`config.mk`:
```
export PLATFORM = ihp-sg13g2
export DESIGN_NAME = div_seq
export DESIGN_NICKNAME = d
export VERILOG_FILES = /design/src/rtl/div_pkg.sv /design/src/rtl/div_step.sv /design/src/rtl/div_seq.sv
export SDC_FILE = /design/constraint.sdc
export NUM_CORES = 1
export LEC_CHECK = 0
export ABC_CLOCK_PERIOD_IN_PS = 1950
export BUFFER_PORTS_ARGS = -buffer_cell sg13g2_buf_4
export CAP_MARGIN = 30
export CORE_MARGIN = 24
export CORE_UTILIZATION = 55
export DETAILED_ROUTE_END_ITERATION = 16
export PLACE_DENSITY = 0.79
export SLEW_MARGIN = 10
export SYNTH_ARGS = -nofsm -noshare
export SYNTH_HDL_FRONTEND = slang
export SYNTH_SLANG_ARGS = --single-unit
```
`constraint.sdc`:
```
create_clock -name clk -period 1.95 [get_ports clk]
set_input_delay 0.0975 -clock clk [delete_from_list [all_inputs] [get_ports clk]]
set_output_delay 0.0975 -clock clk [all_outputs]
set_load 0.02 [all_outputs]
```
`src/rtl/div_pkg.sv`:
```
// Shared definitions for the sequential divider (div_seq).
// Holds the FSM state type, the default operand width and sizing helpers.
package div_pkg;

    typedef enum logic [1:0] {
        IDLE = 2'd0,
        RUN  = 2'd1,
        FIX  = 2'd2
    } state_t;

    localparam int DEFAULT_WIDTH = 32;

    // Cycles from the start sample to the done cycle for a normal operation.
    function automatic int latency(input int width);
        return width + 2;
    endfunction

    // Bits needed by the iteration counter.
    function automatic int cnt_width(input int width);
        return $clog2(width + 1);
    endfunction

endpackage

```
`src/rtl/div_step.sv`:
```
// One restoring division iteration, purely combinational.
// Shifts {rem,quot} left by one, trial-subtracts the divisor from the
// partial remainder and keeps the difference when it is non-negative.
module div_step
    import div_pkg::*;
#(
    parameter int WIDTH = DEFAULT_WIDTH
) (
    input  logic [WIDTH:0]   rem,
    input  logic [WIDTH-1:0] quot,
    input  logic [WIDTH-1:0] divisor,
    output logic [WIDTH:0]   next_rem,
    output logic [WIDTH-1:0] next_quot
);

    logic [WIDTH+1:0] shifted;
    logic [WIDTH+1:0] diff;
    logic             fits;

    // Trial subtraction; the top bit of diff acts as the borrow.
    always_comb begin
        shifted = {rem, quot[WIDTH-1]};
        diff    = shifted - {2'b00, divisor};
        fits    = ~diff[WIDTH+1];
        if (fits) begin
            next_rem  = diff[WIDTH:0];
            next_quot = {quot[WIDTH-2:0], 1'b1};
        end else begin
            next_rem  = shifted[WIDTH:0];
            next_quot = {quot[WIDTH-2:0], 1'b0};
        end
    end

endmodule

```
`src/rtl/div_seq.sv`:
```
// Multi-cycle restoring integer divider, one quotient bit per clock.
// Signed or unsigned per operation; start/done handshake; lo = quotient,
// hi = remainder, exception = divide-by-zero for the last completed op.
// Build option: DIV_ZERO_FAST_EN completes a zero-divisor request in one
// cycle without entering RUN; otherwise it takes the full latency.
//
// Handshake: start is sampled only in IDLE; the operands and is_signed are
// captured on that edge. done is a one-cycle pulse in the cycle where
// lo/hi/exception carry the new result; start may be high in that cycle.
module div_seq
    import div_pkg::*;
#(
    parameter int WIDTH = DEFAULT_WIDTH
) (
    input  logic             clk,
    input  logic             reset,
    input  logic             start,
    input  logic             is_signed,
    input  logic [WIDTH-1:0] Data_a,
    input  logic [WIDTH-1:0] Data_b,
    output logic [WIDTH-1:0] lo,
    output logic [WIDTH-1:0] hi,
    output logic             busy,
    output logic             done,
    output logic             exception
);

    localparam int CNT_W = cnt_width(WIDTH);
    localparam logic [CNT_W-1:0] LAST_STEP = CNT_W'(WIDTH - 1);

    state_t           state;
    logic [CNT_W-1:0] count;
    logic [WIDTH:0]   rem;
    logic [WIDTH-1:0] quot;
    logic [WIDTH-1:0] divisor;
    logic             neg_q;
    logic             neg_r;
    logic             zero_div;

    logic [WIDTH-1:0] mag_a;
    logic [WIDTH-1:0] mag_b;
    logic             fast_zero;
    logic [WIDTH:0]   step_rem;
    logic [WIDTH-1:0] step_quot;
    logic [WIDTH-1:0] q_fix;
    logic [WIDTH-1:0] r_fix;

`ifdef DIV_ZERO_FAST_EN
    assign fast_zero = (Data_b == '0);
`else
    assign fast_zero = 1'b0;
`endif

    // Operand magnitudes; only signed negative operands are negated.
    always_comb begin
        mag_a = (is_signed && Data_a[WIDTH-1]) ? -Data_a : Data_a;
        mag_b = (is_signed && Data_b[WIDTH-1]) ? -Data_b : Data_b;
    end

    // Sign correction of the unsigned result applied in FIX.
    always_comb begin
        q_fix = neg_q ? -quot : quot;
        r_fix = neg_r ? -rem[WIDTH-1:0] : rem[WIDTH-1:0];
    end

    div_step #(
        .WIDTH(WIDTH)
    ) u_step (
        .rem       (rem),
        .quot      (quot),
        .divisor   (divisor),
        .next_rem  (step_rem),
        .next_quot (step_quot)
    );

    // Control FSM with registered outputs and datapath registers.
    always_ff @(posedge clk) begin
        if (reset) begin
            state     <= IDLE;
            count     <= '0;
            rem       <= '0;
            quot      <= '0;
            divisor   <= '0;
            neg_q     <= 1'b0;
            neg_r     <= 1'b0;
            zero_div  <= 1'b0;
            lo        <= '0;
            hi        <= '0;
            busy      <= 1'b0;
            done      <= 1'b0;
            exception <= 1'b0;
        end else begin
            done <= 1'b0;
            case (state)
                IDLE: begin
                    if (start && fast_zero) begin
                        // Zero divisor resolved immediately; lo/hi untouched.
                        done      <= 1'b1;
                        exception <= 1'b1;
                    end else if (start) begin
                        rem       <= '0;
                        quot      <= mag_a;
                        divisor   <= mag_b;
                        neg_q     <= is_signed & (Data_a[WIDTH-1] ^ Data_b[WIDTH-1]);
                        neg_r     <= is_signed & Data_a[WIDTH-1];
                        zero_div  <= (Data_b == '0);
                        count     <= '0;
                        exception <= 1'b0;
                        busy      <= 1'b1;
                        state     <= RUN;
                    end
                end
                RUN: begin
                    rem   <= step_rem;
                    quot  <= step_quot;
                    count <= count + 1'b1;
                    if (count == LAST_STEP) begin
                        state <= FIX;
                    end
                end
                FIX: begin
                    if (!zero_div) begin
                        lo <= q_fix;
                        hi <= r_fix;
                    end
                    exception <= zero_div;
                    done      <= 1'b1;
                    busy      <= 1'b0;
                    state     <= IDLE;
                end
                default: begin
                    state <= IDLE;
                    busy  <= 1'b0;
                end
            endcase
        end
    end

endmodule

```
* After elaboration in Yosys (flattened, before gate mapping)
Index checks and enable logic that the tools add are counted.
Operators by class: multiply operators 0, add/subtract/negate cells 6, bitwise operators 5, equal/unequal tests 5, shifts and indexed selects 0, magnitude comparators 0, reductions and logical operators 12, mux-type cells 20, divide/modulo/power cells 0
Operators by type and width (count):
- $mux 32 | 5
- $neg 32->32 | 4
- $mux 33 | 2
- $pmux 33 s2 | 1
- $pmux 32 s2 | 1
- $sub 34x32->34 | 1
- $logic_not 32->1 | 1
- $pmux 6 s2 | 1
- $reduce_and 2->1 | 6
- $add 6x1->6 const B | 1
- $eq 6x5->1 const B | 1
- $mux 6 | 1
- $mux 1 | 4
- $mux 2 | 2
- $ne 2x2->1 const B | 2
- $pmux 1 s2 | 2
- $pmux 2 s2 | 1
- $reduce_bool 2->1 | 2
- $and 1x1->1 | 2
- $eq 2x1->1 const B | 1
- $eq 2x2->1 const B | 1
- $logic_and 1x1->1 | 2
- $logic_not 2->1 | 1
- $not 1->1 | 2
- $xor 1x1->1 | 1
Word-level totals: ROM bits 0, output and inout port bits 67, flip-flop bits (word level) 175, word-level logic and storage cells 61, bits in latches 0, input port bits 68, memories kept 0, bits in writable memories 0

* Depth between registers and ports, before layout
Gate-level depths: netlist of the first run.
depth after elaboration 4, gate-level depth with buffers 17, mapped depth without buffers 12

* Cells and area by module
A second synthesis of the first run with hierarchy kept.
Unflattened totals: cell total of the unflattened synthesis 1737, area, all modules 23842.4 µm²
Modules (own cells, without submodules):
- div_seq | sequential area each 8573.0 µm², times used 1, area an instance 20146.5 µm², cells an instance 1354
- div_step | sequential area each 0.0 µm², times used 1, area an instance 3695.8 µm², cells an instance 383

* Worst setup path before layout of the first run
OpenSTA, ideal clock, no wires.
path type reg2reg, start point register quot[0], end point register lo[31], setup slack -192 ps, setup time 126 ps, required time 1824 ps, arrival time 2016 ps, cell stages (with the launch flop) 17, period minus slack after synthesis 2142 ps, cells stage by stage dfrbpq_1 > buf_4 > or4_1 > buf_4 > nor4_2 > nand4_1 > nor4_2 > nand4_1 > or2_1 > buf_4 > or3_1 > buf_4 > or3_1 > o21ai_1 > xnor2_1 > nor2_1 > nor3_2
Between the ends: longest elaborated chain between the ends 2
Ends and longest elaborated chain:
- start, declared | line div_seq.sv:34 | logic [WIDTH-1:0] quot;
- start signal, assigned | line div_seq.sv:102 | quot <= mag_a;
- start signal, assigned | line div_seq.sv:115 | quot <= step_quot;
- $neg 32->32 | line div_seq.sv:62 | q_fix = neg_q ? -quot : quot;
- $mux 32 | line div_seq.sv:62
- end signal, assigned | line div_seq.sv:123 | lo <= q_fix;
- end, declared | line div_seq.sv:21 | output logic [WIDTH-1:0] lo,
Every way passes these cells. A chain may end at the register's enable or synchronous reset.

* Final worst setup path of the first run
start point register quot[0], end point register lo[12]
Same word-level chain as after synthesis.

==> impl_metrics.json, run 1 <==
{
  "crit_type": "flip-flop to flip-flop",
  "p_clk_share_pct": 31.9,
  "syn_inst": 1598,
  "clock.fmax_ghz": 0.437,
  "cts_buffer_depth": 3,
  "power_density_nw_per_um2": 393,
  "drc": 0,
  "fp.dieH_um": 248,
  "p_switching_w": 0.00278,
  "ys_seq_area_share_pct": 38.9,
  "num_vias": 13244,
  "cts_tree": "built",
  "skew_ns": 0.0174,
  "die_x_um": 248,
  "intPower_w": 0.00885,
  "cts_root_buf": "buf_8",
  "dpl_cell_area_um2": 26600,
  "worstSetupEndpointType": "flip-flop",
  "diodes": 0,
  "leakagePower_nw": 819,
  "num_rows": 52,
  "initial_core_util_pct": 56.0,
  "required_ns": 2.20,
  "antenna_found_initial": 0,
  "max_cap_violations": 0,
  "setup_violations": 42,
  "ys_types": 35,
  "start_kind": "flip-flop",
  "cts_sinks": 175,
  "violations": "max-fanout violations, negative setup slack",
  "grt_max_degree": 17,
  "synth.avg_cell_area_um2": 13.8,
  "finalMaxSlewViolations": 0,
  "place_inst": 2082,
  "grt_pass1_wl_um": 85100,
  "stdcell_count": 2240,
  "grt_pass1_vias": 12658,
  "final_layout_size_suffix_gt1_share_pct": 13.1,
  "worstHoldPathType": "primary input to flip-flop",
  "worst_pin_slew_ns": 0.569,
  "slew_headroom_pct": 77.3,
  "synth-seq-cells": 175,
  "timing.final.crit_share_pct": 117,
  "insertion_delay_ns": 0.38,
  "cts_made_buffers": 49,
  "wl_per_cell_um": 24.6,
  "place_congestion": 0.527,
  "drv_fanout": 1,
  "yosys_warnings": 1,
  "outcome": "finished, violations left",
  "switching_share_pct": 23.9,
  "grt_use_total_pct": 11.6,
  "vdd_drop_max_v": 0.0127,
  "setup_ws_ns": -0.338,
  "arrival_ns": 2.54,
  "seq_power_share_pct": 45.3,
  "h-tree-depth": 5,
  "via_per_inst": 5.91,
  "io_buffers": 134,
  "fin_area_um2": 29600,
  "area_growth_pct": 34.3,
  "tapCellCount": 0,
  "grt_setup_unrepaired": "true",
  "hpwl_um": 42100,
  "drt_wl_total_um": 55100,
  "io_pins": 135,
  "final_nets": 2295,
  "drtIter0Drc": 1000,
  "ant_nets": 0,
  "utilization_pct": 75.2,
  "grt_overflow": 0,
  "core-area_um2": 39300,
  "syn_area_um2": 22000,
  "rrSetupSlack_ns": -0.34,
  "hold_viol_final": 0,
  "finalCriticalPeriod_ns": 2.29,
  "cp_max_fo": 2,
  "combPwrFrac_pct": 22.8,
  "firstDrtPassIters": 5,
  "path_clk_slew_ns": 0.03,
  "die_area_um2": 61600
}
[synth_stat cells (all sizes together)]
cell | n | area share (%)
nand2 | 194 | 6.4
nor2 | 186 | 6.1
dfrbpq | 175 | 39
buf | 149 | 5.5
a21oi | 136 | 5.6
xnor2 | 110 | 7.2
o21ai | 83 | 3.4
nand3 | 80 | 3.3
nor3 | 72 | 3.0
nand2b | 52 | 2.1
inv | 49 | 1.2
xor2 | 47 | 3.1
a22oi | 44 | 2.2
nor2b | 40 | 1.7
nand4 | 38 | 1.9
or4 | 38 | 2.5
nor4 | 18 | 1.3
or2 | 18 | 0.75
a21o | 14 | 0.81
or3 | 14 | 0.81
and2 | 13 | 0.54
a221oi | 9 | 0.59
and3 | 8 | 0.46
nand3b | 7 | 0.40
and4 | 3 | 0.20
tiehi | 1 | 0.033
[sequential cells by signal, indices dropped and copies added (netlist names)]
| register | flops |
|---|---|
| rem | 33 |
| divisor | 32 |
| hi | 32 |
| lo | 32 |
| quot | 32 |
| count | 6 |
| state | 2 |
| busy | 1 |
| done | 1 |
| exception | 1 |
| neg_q | 1 |
| neg_r | 1 |
| zero_div | 1 |
[layout by cell type (no fill, tap or decap), types with 80 or more instances in the layout]
| cell type | instances |
|---|---|
| buf_1 | 334 |
| nand2_1 | 190 |
| nor2_1 | 181 |
| tiehi | 175 |
| dfrbpq_1 | 160 |
| buf_4 | 137 |
| a21oi_1 | 129 |
| xnor2_1 | 110 |
| o21ai_1 | 83 |
| nand3_1 | 80 |
[path summary, 6_finish.rpt]
path,from,end,depth (start not counted)
setup / recovery,quot[0]$_SDFFE_PP0P_,lo[12]$_SDFFE_PP0P_,20
hold / removal,Data_b[0],divisor[0]$_SDFFE_PP0P_,4
setup reg to reg,quot[0]$_SDFFE_PP0P_,lo[12]$_SDFFE_PP0P_,20
hold reg to reg,hi[24]$_SDFFE_PP0P_,hi[24]$_SDFFE_PP0P_,2
[repair_timing]
item                                   CTS  global route
endpoints found under the hold margin   41             0
setup buffers                           96            37
hold buffers                            39             0
setup endpoints to repair               42            60
gates resized for setup                 48            34
pin swaps                               66            54
[metal layers]
metal / global-route usage, % / vias to the layer above / routed length (µm)
Metal3: 17.6 / 632 / 23200
Metal2: 29.6 / 5940 / 27900
Metal1: - / 6660 / -
Metal4: 0.654 / 12 / 4060
Metal5: 0 / - / 25
[power groups by stage]
stage / clock network, W / logic, W / registers (W)
floorplan: 0 / 0.00172 / 0.00522
global placement: 0 / 0.00209 / 0.00529
detailed placement: 0 / 0.00216 / 0.00530
CTS: 0.00371 / 0.00254 / 0.00526
global route: 0.00388 / 0.00289 / 0.00528
finish: 0.00371 / 0.00266 / 0.00527
[critical path: stages, from the launching register on]
cell and delay (ns):
dfrbpq_1 0.17, or4_1 0.24, nor4_2 0.14, nand4_1 0.14, buf_2 0.13, buf_1 0.07, buf_1 0.07, buf_1 0.07
buf_1 0.07, buf_1 0.07, buf_1 0.07, buf_1 0.08, buf_1 0.09, buf_1 0.08, buf_1 0.06, buf_2 0.08
or2_1 0.13, o21ai_1 0.13, xnor2_1 0.14, nor2_1 0.07, nor3_1 0.07
[through the flow]
| step | setup TNS (ns) | power [W] | setup slack (ns) | hold WS [ns] |
|---|---|---|---|---|
| after floorplan | -1.47 | 0.00694 | -0.172 | 0.203 |
| after global placement | -1.89 | 0.00738 | -0.0896 | 0.278 |
| after global routing | -13.57 | 0.0121 | -0.492 | 0.0218 |
| after detailed placement | -4.60 | 0.00746 | -0.163 | 0.280 |
| after CTS | -2.59 | 0.0115 | -0.141 | 0.000991 |
| final | -6.54 | 0.0116 | -0.338 | 0.0268 |
[cells by family (layout without fill, tap and decap cells)]
kind of cell	Yosys count	after routing	share of synthesized area (%)
buf+inv	198	666	6.67
compound gates	286	286	12.6
simple gates	781	781	31.5
other cells	1	175	0.0329
xor+xnor	157	157	10.3
flops	175	175	38.9
[cell type report]
class                      instances  area, µm²
clock buffer                      49       1500
multi-input combinational       1224      12200
inverter                          49        267
tie                              175       1270
timing repair buffer             553       5700
clock inverter                    15       81.6
fill                            1755       9750
sequential                       175       8600
(Power assumes the default switching activity.)
==> inputs of run 2 (changes only) <==
MAX_ROUTING_LAYER = Metal4   (was default)
==> impl_metrics.json, run 2 (synthesized netlist as in run 1, its figures left out) <==
{
  "largest_register": "rem",
  "io_buffers": 134,
  "die_area_um2": 61600,
  "h-tree-depth": 5,
  "hold_viol_final": 0,
  "cts_made_buffers": 49,
  "final_nets": 2296,
  "antenna_found_initial": 0,
  "worst_pin_slew_ns": 0.561,
  "finalMaxSlewViolations": 0,
  "path_clk_slew_ns": 0.03,
  "cts_root_buf": "buf_8",
  "setup_violations": 43,
  "area_growth_pct": 34.6,
  "power_density_nw_per_um2": 392,
  "drtIter0Drc": 899,
  "worstSetupEndpointType": "flip-flop",
  "insertion_delay_ns": 0.38,
  "grt_use_total_pct": 16.1,
  "clock.fmax_ghz": 0.463,
  "via_per_inst": 5.91,
  "leakagePower_nw": 819,
  "grt_overflow": 0,
  "outcome": "finished, violations left",
  "setup_ws_ns": -0.209,
  "skew_ns": 0.00560,
  "utilization_pct": 75.4,
  "p_total_w": 0.0116,
  "firstDrtPassIters": 5,
  "io_pins": 135,
  "grt_setup_unrepaired": "true",
  "cp_max_fo": 8,
  "max_cap_violations": 0,
  "cts_tree": "built",
  "place_inst": 2082,
  "arrival_ns": 2.41,
  "grt_max_degree": 17,
  "stdcell_count": 2241,
  "drt_wl_total_um": 55300,
  "vdd_drop_max_v": 0.0127,
  "cts_buffer_depth": 3,
  "num_rows": 52,
  "hpwl_um": 42100,
  "grt_pass1_vias": 12730,
  "place_congestion": 0.654,
  "core-area_um2": 39300,
  "final_layout_size_suffix_gt1_share_pct": 13.5,
  "violations": "max-fanout violations, negative setup slack",
  "wl_per_cell_um": 24.7,
  "slew_headroom_pct": 77.6,
  "required_ns": 2.20,
  "cts_sinks": 175,
  "finalCriticalPeriod_ns": 2.16,
  "tapCellCount": 0,
  "crit_type": "flip-flop to flip-flop",
  "ant_nets": 0,
  "drv_fanout": 1,
  "worstHoldPathType": "primary input to flip-flop",
  "grt_pass1_wl_um": 85400,
  "drc": 0,
  "num_vias": 13248,
  "largest_reg_flops": 33,
  "initial_core_util_pct": 56.0,
  "start_kind": "flip-flop",
  "pre_cts_ws_ns": -0.163,
  "diodes": 0,
  "timing.final.crit_share_pct": 111,
  "die_x_um": 248,
  "layout_commonest_cell": "buf_1",
  "fp.dieH_um": 248,
  "final_cell_mix": "332 x buf_1, 189 x nand2_1, 179 x nor2_1"
}
==> run 2: per-stage QoR <==
| stage | hold slack [ns] | setup TNS [ns] | instance area, µm² |
|---|---|---|---|
| global route | 0.0139 | -13.08 | 29700 |
| global placement | 0.278 | -1.89 | 26600 |
| CTS | 0.000991 | -2.59 | 29300 |
| detailed placement | 0.280 | -4.60 | 26600 |
| finish | 0.0238 | -5.87 | 29700 |
| floorplan | 0.203 | -1.47 | 23500 |
==> run 2: worst paths after layout <==
check / start / to / slack [ns] / cells after the start
worst max-delay path: divisor[2]$_SDFFE_PP0P_ / rem[4]$_SDFFE_PP0P_ / -0.21 / 16
worst min-delay path: Data_b[13] / divisor[13]$_SDFFE_PP0P_ / 0.02 / 4
worst max register to register: divisor[2]$_SDFFE_PP0P_ / rem[4]$_SDFFE_PP0P_ / -0.21 / 16
worst min register to register: hi[24]$_SDFFE_PP0P_ / hi[24]$_SDFFE_PP0P_ / 0.30 / 2
==> run 2: critical path, cell delays in order, from the launching register on <==
cell and delay [ns]:
dfrbpq_2 0.19, nand2b_1 0.09, and3_1 0.14, a221oi_1 0.08
buf_2 0.11, a21oi_2 0.09, or4_1 0.13, nand4_1 0.16
and2_1 0.13, nor4_2 0.16, o21ai_1 0.10, xnor2_1 0.14
buf_8 0.14, buf_2 0.09, buf_8 0.08, or4_1 0.16
nand4_1 0.04
==> run 2: layout make-up <==
| cell class | instances | area [µm²] |
|---|---|---|
| timing repair buffer | 554 | 5730 |
| clock inverter | 15 | 81.6 |
| tie | 175 | 1270 |
| multi-input combinational | 1224 | 12200 |
| sequential | 175 | 8600 |
| inverter | 49 | 267 |
| fill | 1737 | 9680 |
| clock buffer | 49 | 1500 |
==> run 2: where the power goes <==
group          total [W]  internal (W)  switching (W)
sequential       0.00527       0.00513       0.000143
clock            0.00371       0.00246        0.00125
combinational    0.00267       0.00127        0.00139
==> run 2: metal layers <==
| metal | up-vias | global-route usage (%) | routed length [µm] |
|---|---|---|---|
| Metal1 | 6664 | - | - |
| Metal2 | 5975 | 29.6 | 28300 |
| Metal3 | 609 | 17.5 | 23200 |
| Metal4 | 0 | 0.654 | 3840 |
| Metal5 | - | - | 0 |
==> run 2: timing repair <==
action                                  CTS  global route
gates cloned                              0             0
endpoints found under the hold margin    41             0
pin swaps                                66            63
setup buffers                            96            43
gates resized for setup                  48            48
hold buffers                             39             0
endpoints found under the setup margin   42            63
==> inputs of run 3 (changes only) <==
REMOVE_ABC_BUFFERS = 1   (was default)
==> impl_metrics.json, run 3 (synthesized netlist as in run 1, its figures left out) <==
{
  "path_clk_slew_ns": 0.03,
  "tapCellCount": 0,
  "vdd_drop_max_v": 0.00758,
  "worst_pin_slew_ns": 0.382,
  "firstDrtPassIters": 5,
  "hold_viol_final": 0,
  "insertion_delay_ns": 0.38,
  "core-area_um2": 39300,
  "drc": 0,
  "drt_wl_total_um": 54100,
  "slew_headroom_pct": 84.8,
  "area_growth_pct": 35.7,
  "grt_pass1_wl_um": 84200,
  "fill_cells": 1730,
  "h-tree-depth": 5,
  "drtIter0Drc": 927,
  "wl_per_cell_um": 23.9,
  "skew_ns": 0.00760,
  "start_kind": "flip-flop",
  "timing.final.crit_share_pct": 113,
  "hpwl_um": 40300,
  "ant_nets": 0,
  "io_buffers": 134,
  "place_congestion": 0.661,
  "final_cell_mix": "338 x buf_1, 186 x nand2_1, 180 x nor2_1",
  "grt_setup_unrepaired": "true",
  "io_pins": 135,
  "layout_commonest_cell": "buf_1",
  "cp_max_fo": 8,
  "crit_path_top_delay_cell": "dfrbpq_2",
  "holdWs_ns": 0.0278,
  "cts_tree": "built",
  "final_nets": 2316,
  "crit_type": "flip-flop to flip-flop",
  "p_total_w": 0.0117,
  "regArea_um2": 8590,
  "critPathMaxStageDelay_ns": 0.20,
  "grt_max_degree": 17,
  "setup_violations": 44,
  "multi_input_area_um2": 12200,
  "cts_sinks": 175,
  "violations": "max-fanout violations, negative setup slack",
  "grt_use_total_pct": 15.7,
  "leakagePower_nw": 808,
  "largest_reg_flops": 33,
  "max_cap_violations": 0,
  "tns_ns": -6.92,
  "drv_fanout": 1,
  "outcome": "finished, violations left",
  "diodes": 0,
  "finalCriticalPeriod_ns": 2.20,
  "cts_made_buffers": 49,
  "grt_overflow": 0,
  "num_rows": 52,
  "required_ns": 2.20,
  "die_area_um2": 61600,
  "worstSetupEndpointType": "flip-flop",
  "die_x_um": 248,
  "finalMaxSlewViolations": 0,
  "power_density_nw_per_um2": 390,
  "num_vias": 13107,
  "largest_register": "rem",
  "grt_pass1_vias": 12727,
  "cts_buffer_depth": 3,
  "arrival_ns": 2.44,
  "rrSetupSlack_ns": -0.25,
  "setup_ws_ns": -0.247,
  "cts_root_buf": "buf_8",
  "via_per_inst": 5.80,
  "crit_chain": "xor2_1 > nor4_2 > nand4_1 > or2_1 > or4_1 > and3_1 > a21oi_2 > nor4_2 > o21ai_1 > xnor2_1 > buf_2 > buf_8 > buf_16 > buf_16 > nand3_1 > nand3b_1",
  "final_layout_size_suffix_gt1_share_pct": 13.5,
  "antenna_found_initial": 0,
  "clock.fmax_ghz": 0.455,
  "fp.dieH_um": 248,
  "worstHoldPathType": "primary input to flip-flop",
  "initial_core_util_pct": 56.0
}
[run 3: cell types whose count changed in the layout (fill, tap and decap cells not counted), moves of 3 or more]
cell	delta
buf_2	+4
nand2_2	+3
nor3_1	+5
dfrbpq_2	-4
dlygate4sd3_1	+10
a21oi_1	-8
a21oi_2	+8
nand2_1	-3
dfrbpq_1	+4
nor3_2	-5
buf_1	+6
[run 3: area by class of cell]
| class | count | area share [%] |
|---|---|---|
| multi-input cells | 1224 | 40.8 |
| flip-flops and latches | 175 | 28.7 |
| repair buffers | 574 | 20.0 |
| clock buffers | 49 | 5.03 |
| tie cells | 175 | 4.24 |
| inverters | 49 | 0.891 |
| clock inverters | 15 | 0.273 |
[run 3: report_power, final]
group	internal (W)	switching (W)	total, W
Clock	0.00246	0.00122	0.00368
Combinational	0.00135	0.00140	0.00275
Sequential	0.00512	0.000129	0.00525
Total	0.00893	0.00275	0.0117
[run 3: stage by stage]
stage / area [µm²] / cells / worst slack (ns) / util (%)
final: 29900 / 2261 / -0.247 / 76.1
after global routing: 29900 / 2261 / -0.408 / 76.1
after CTS: 29600 / 2248 / -0.198 / 75.2
after detailed placement: 26700 / 2102 / -0.272 / 67.9
after global placement: 26700 / 2102 / -0.178 / 67.9
after floorplan: 22100 / 1623 / -1.10 / -
[run 3: worst paths after layout]
path                                   to                  from  cells after the start
setup reg to reg     rem[14]$_SDFFE_PP0P_  rem[20]$_SDFFE_PP0P_                     16
setup / recovery     rem[14]$_SDFFE_PP0P_  rem[20]$_SDFFE_PP0P_                     16
hold reg to reg       hi[20]$_SDFFE_PP0P_   hi[20]$_SDFFE_PP0P_                      2
hold / removal    divisor[0]$_SDFFE_PP0P_             Data_b[0]                      4
[run 3: critical path, delay by kind of cell, from the launching register on]
kind | cells | cell delay [ns]
buffers and inverters | 4 | 0.35
XOR/XNOR | 2 | 0.24
AO/OA/AOI/OAI | 2 | 0.21
AND/OR/NAND/NOR | 8 | 1.06
flip-flops | 1 | 0.20
[run 3: per-layer routing]
layer | share of wire [%] | vias up | wire length, µm | GRT usage [%]
Metal2 | 54 | 5875 | 29400 | 30.6
Metal3 | 39 | 538 | 21200 | 16.0
Metal5 | 0 | - | 0 | -
Metal1 | - | 6694 | - | -
Metal4 | 6.4 | 0 | 3460 | 0.527
[run 3: repair_timing]
action | 4_1_cts | 5_1_grt
cloned | 0 | 0
endpoints found under the setup margin | 47 | 62
gates resized for setup | 40 | 52
setup buffers | 38 | 18
pin swaps | 57 | 42
hold endpoints to repair | 47 | 0
hold buffers | 48 | 0
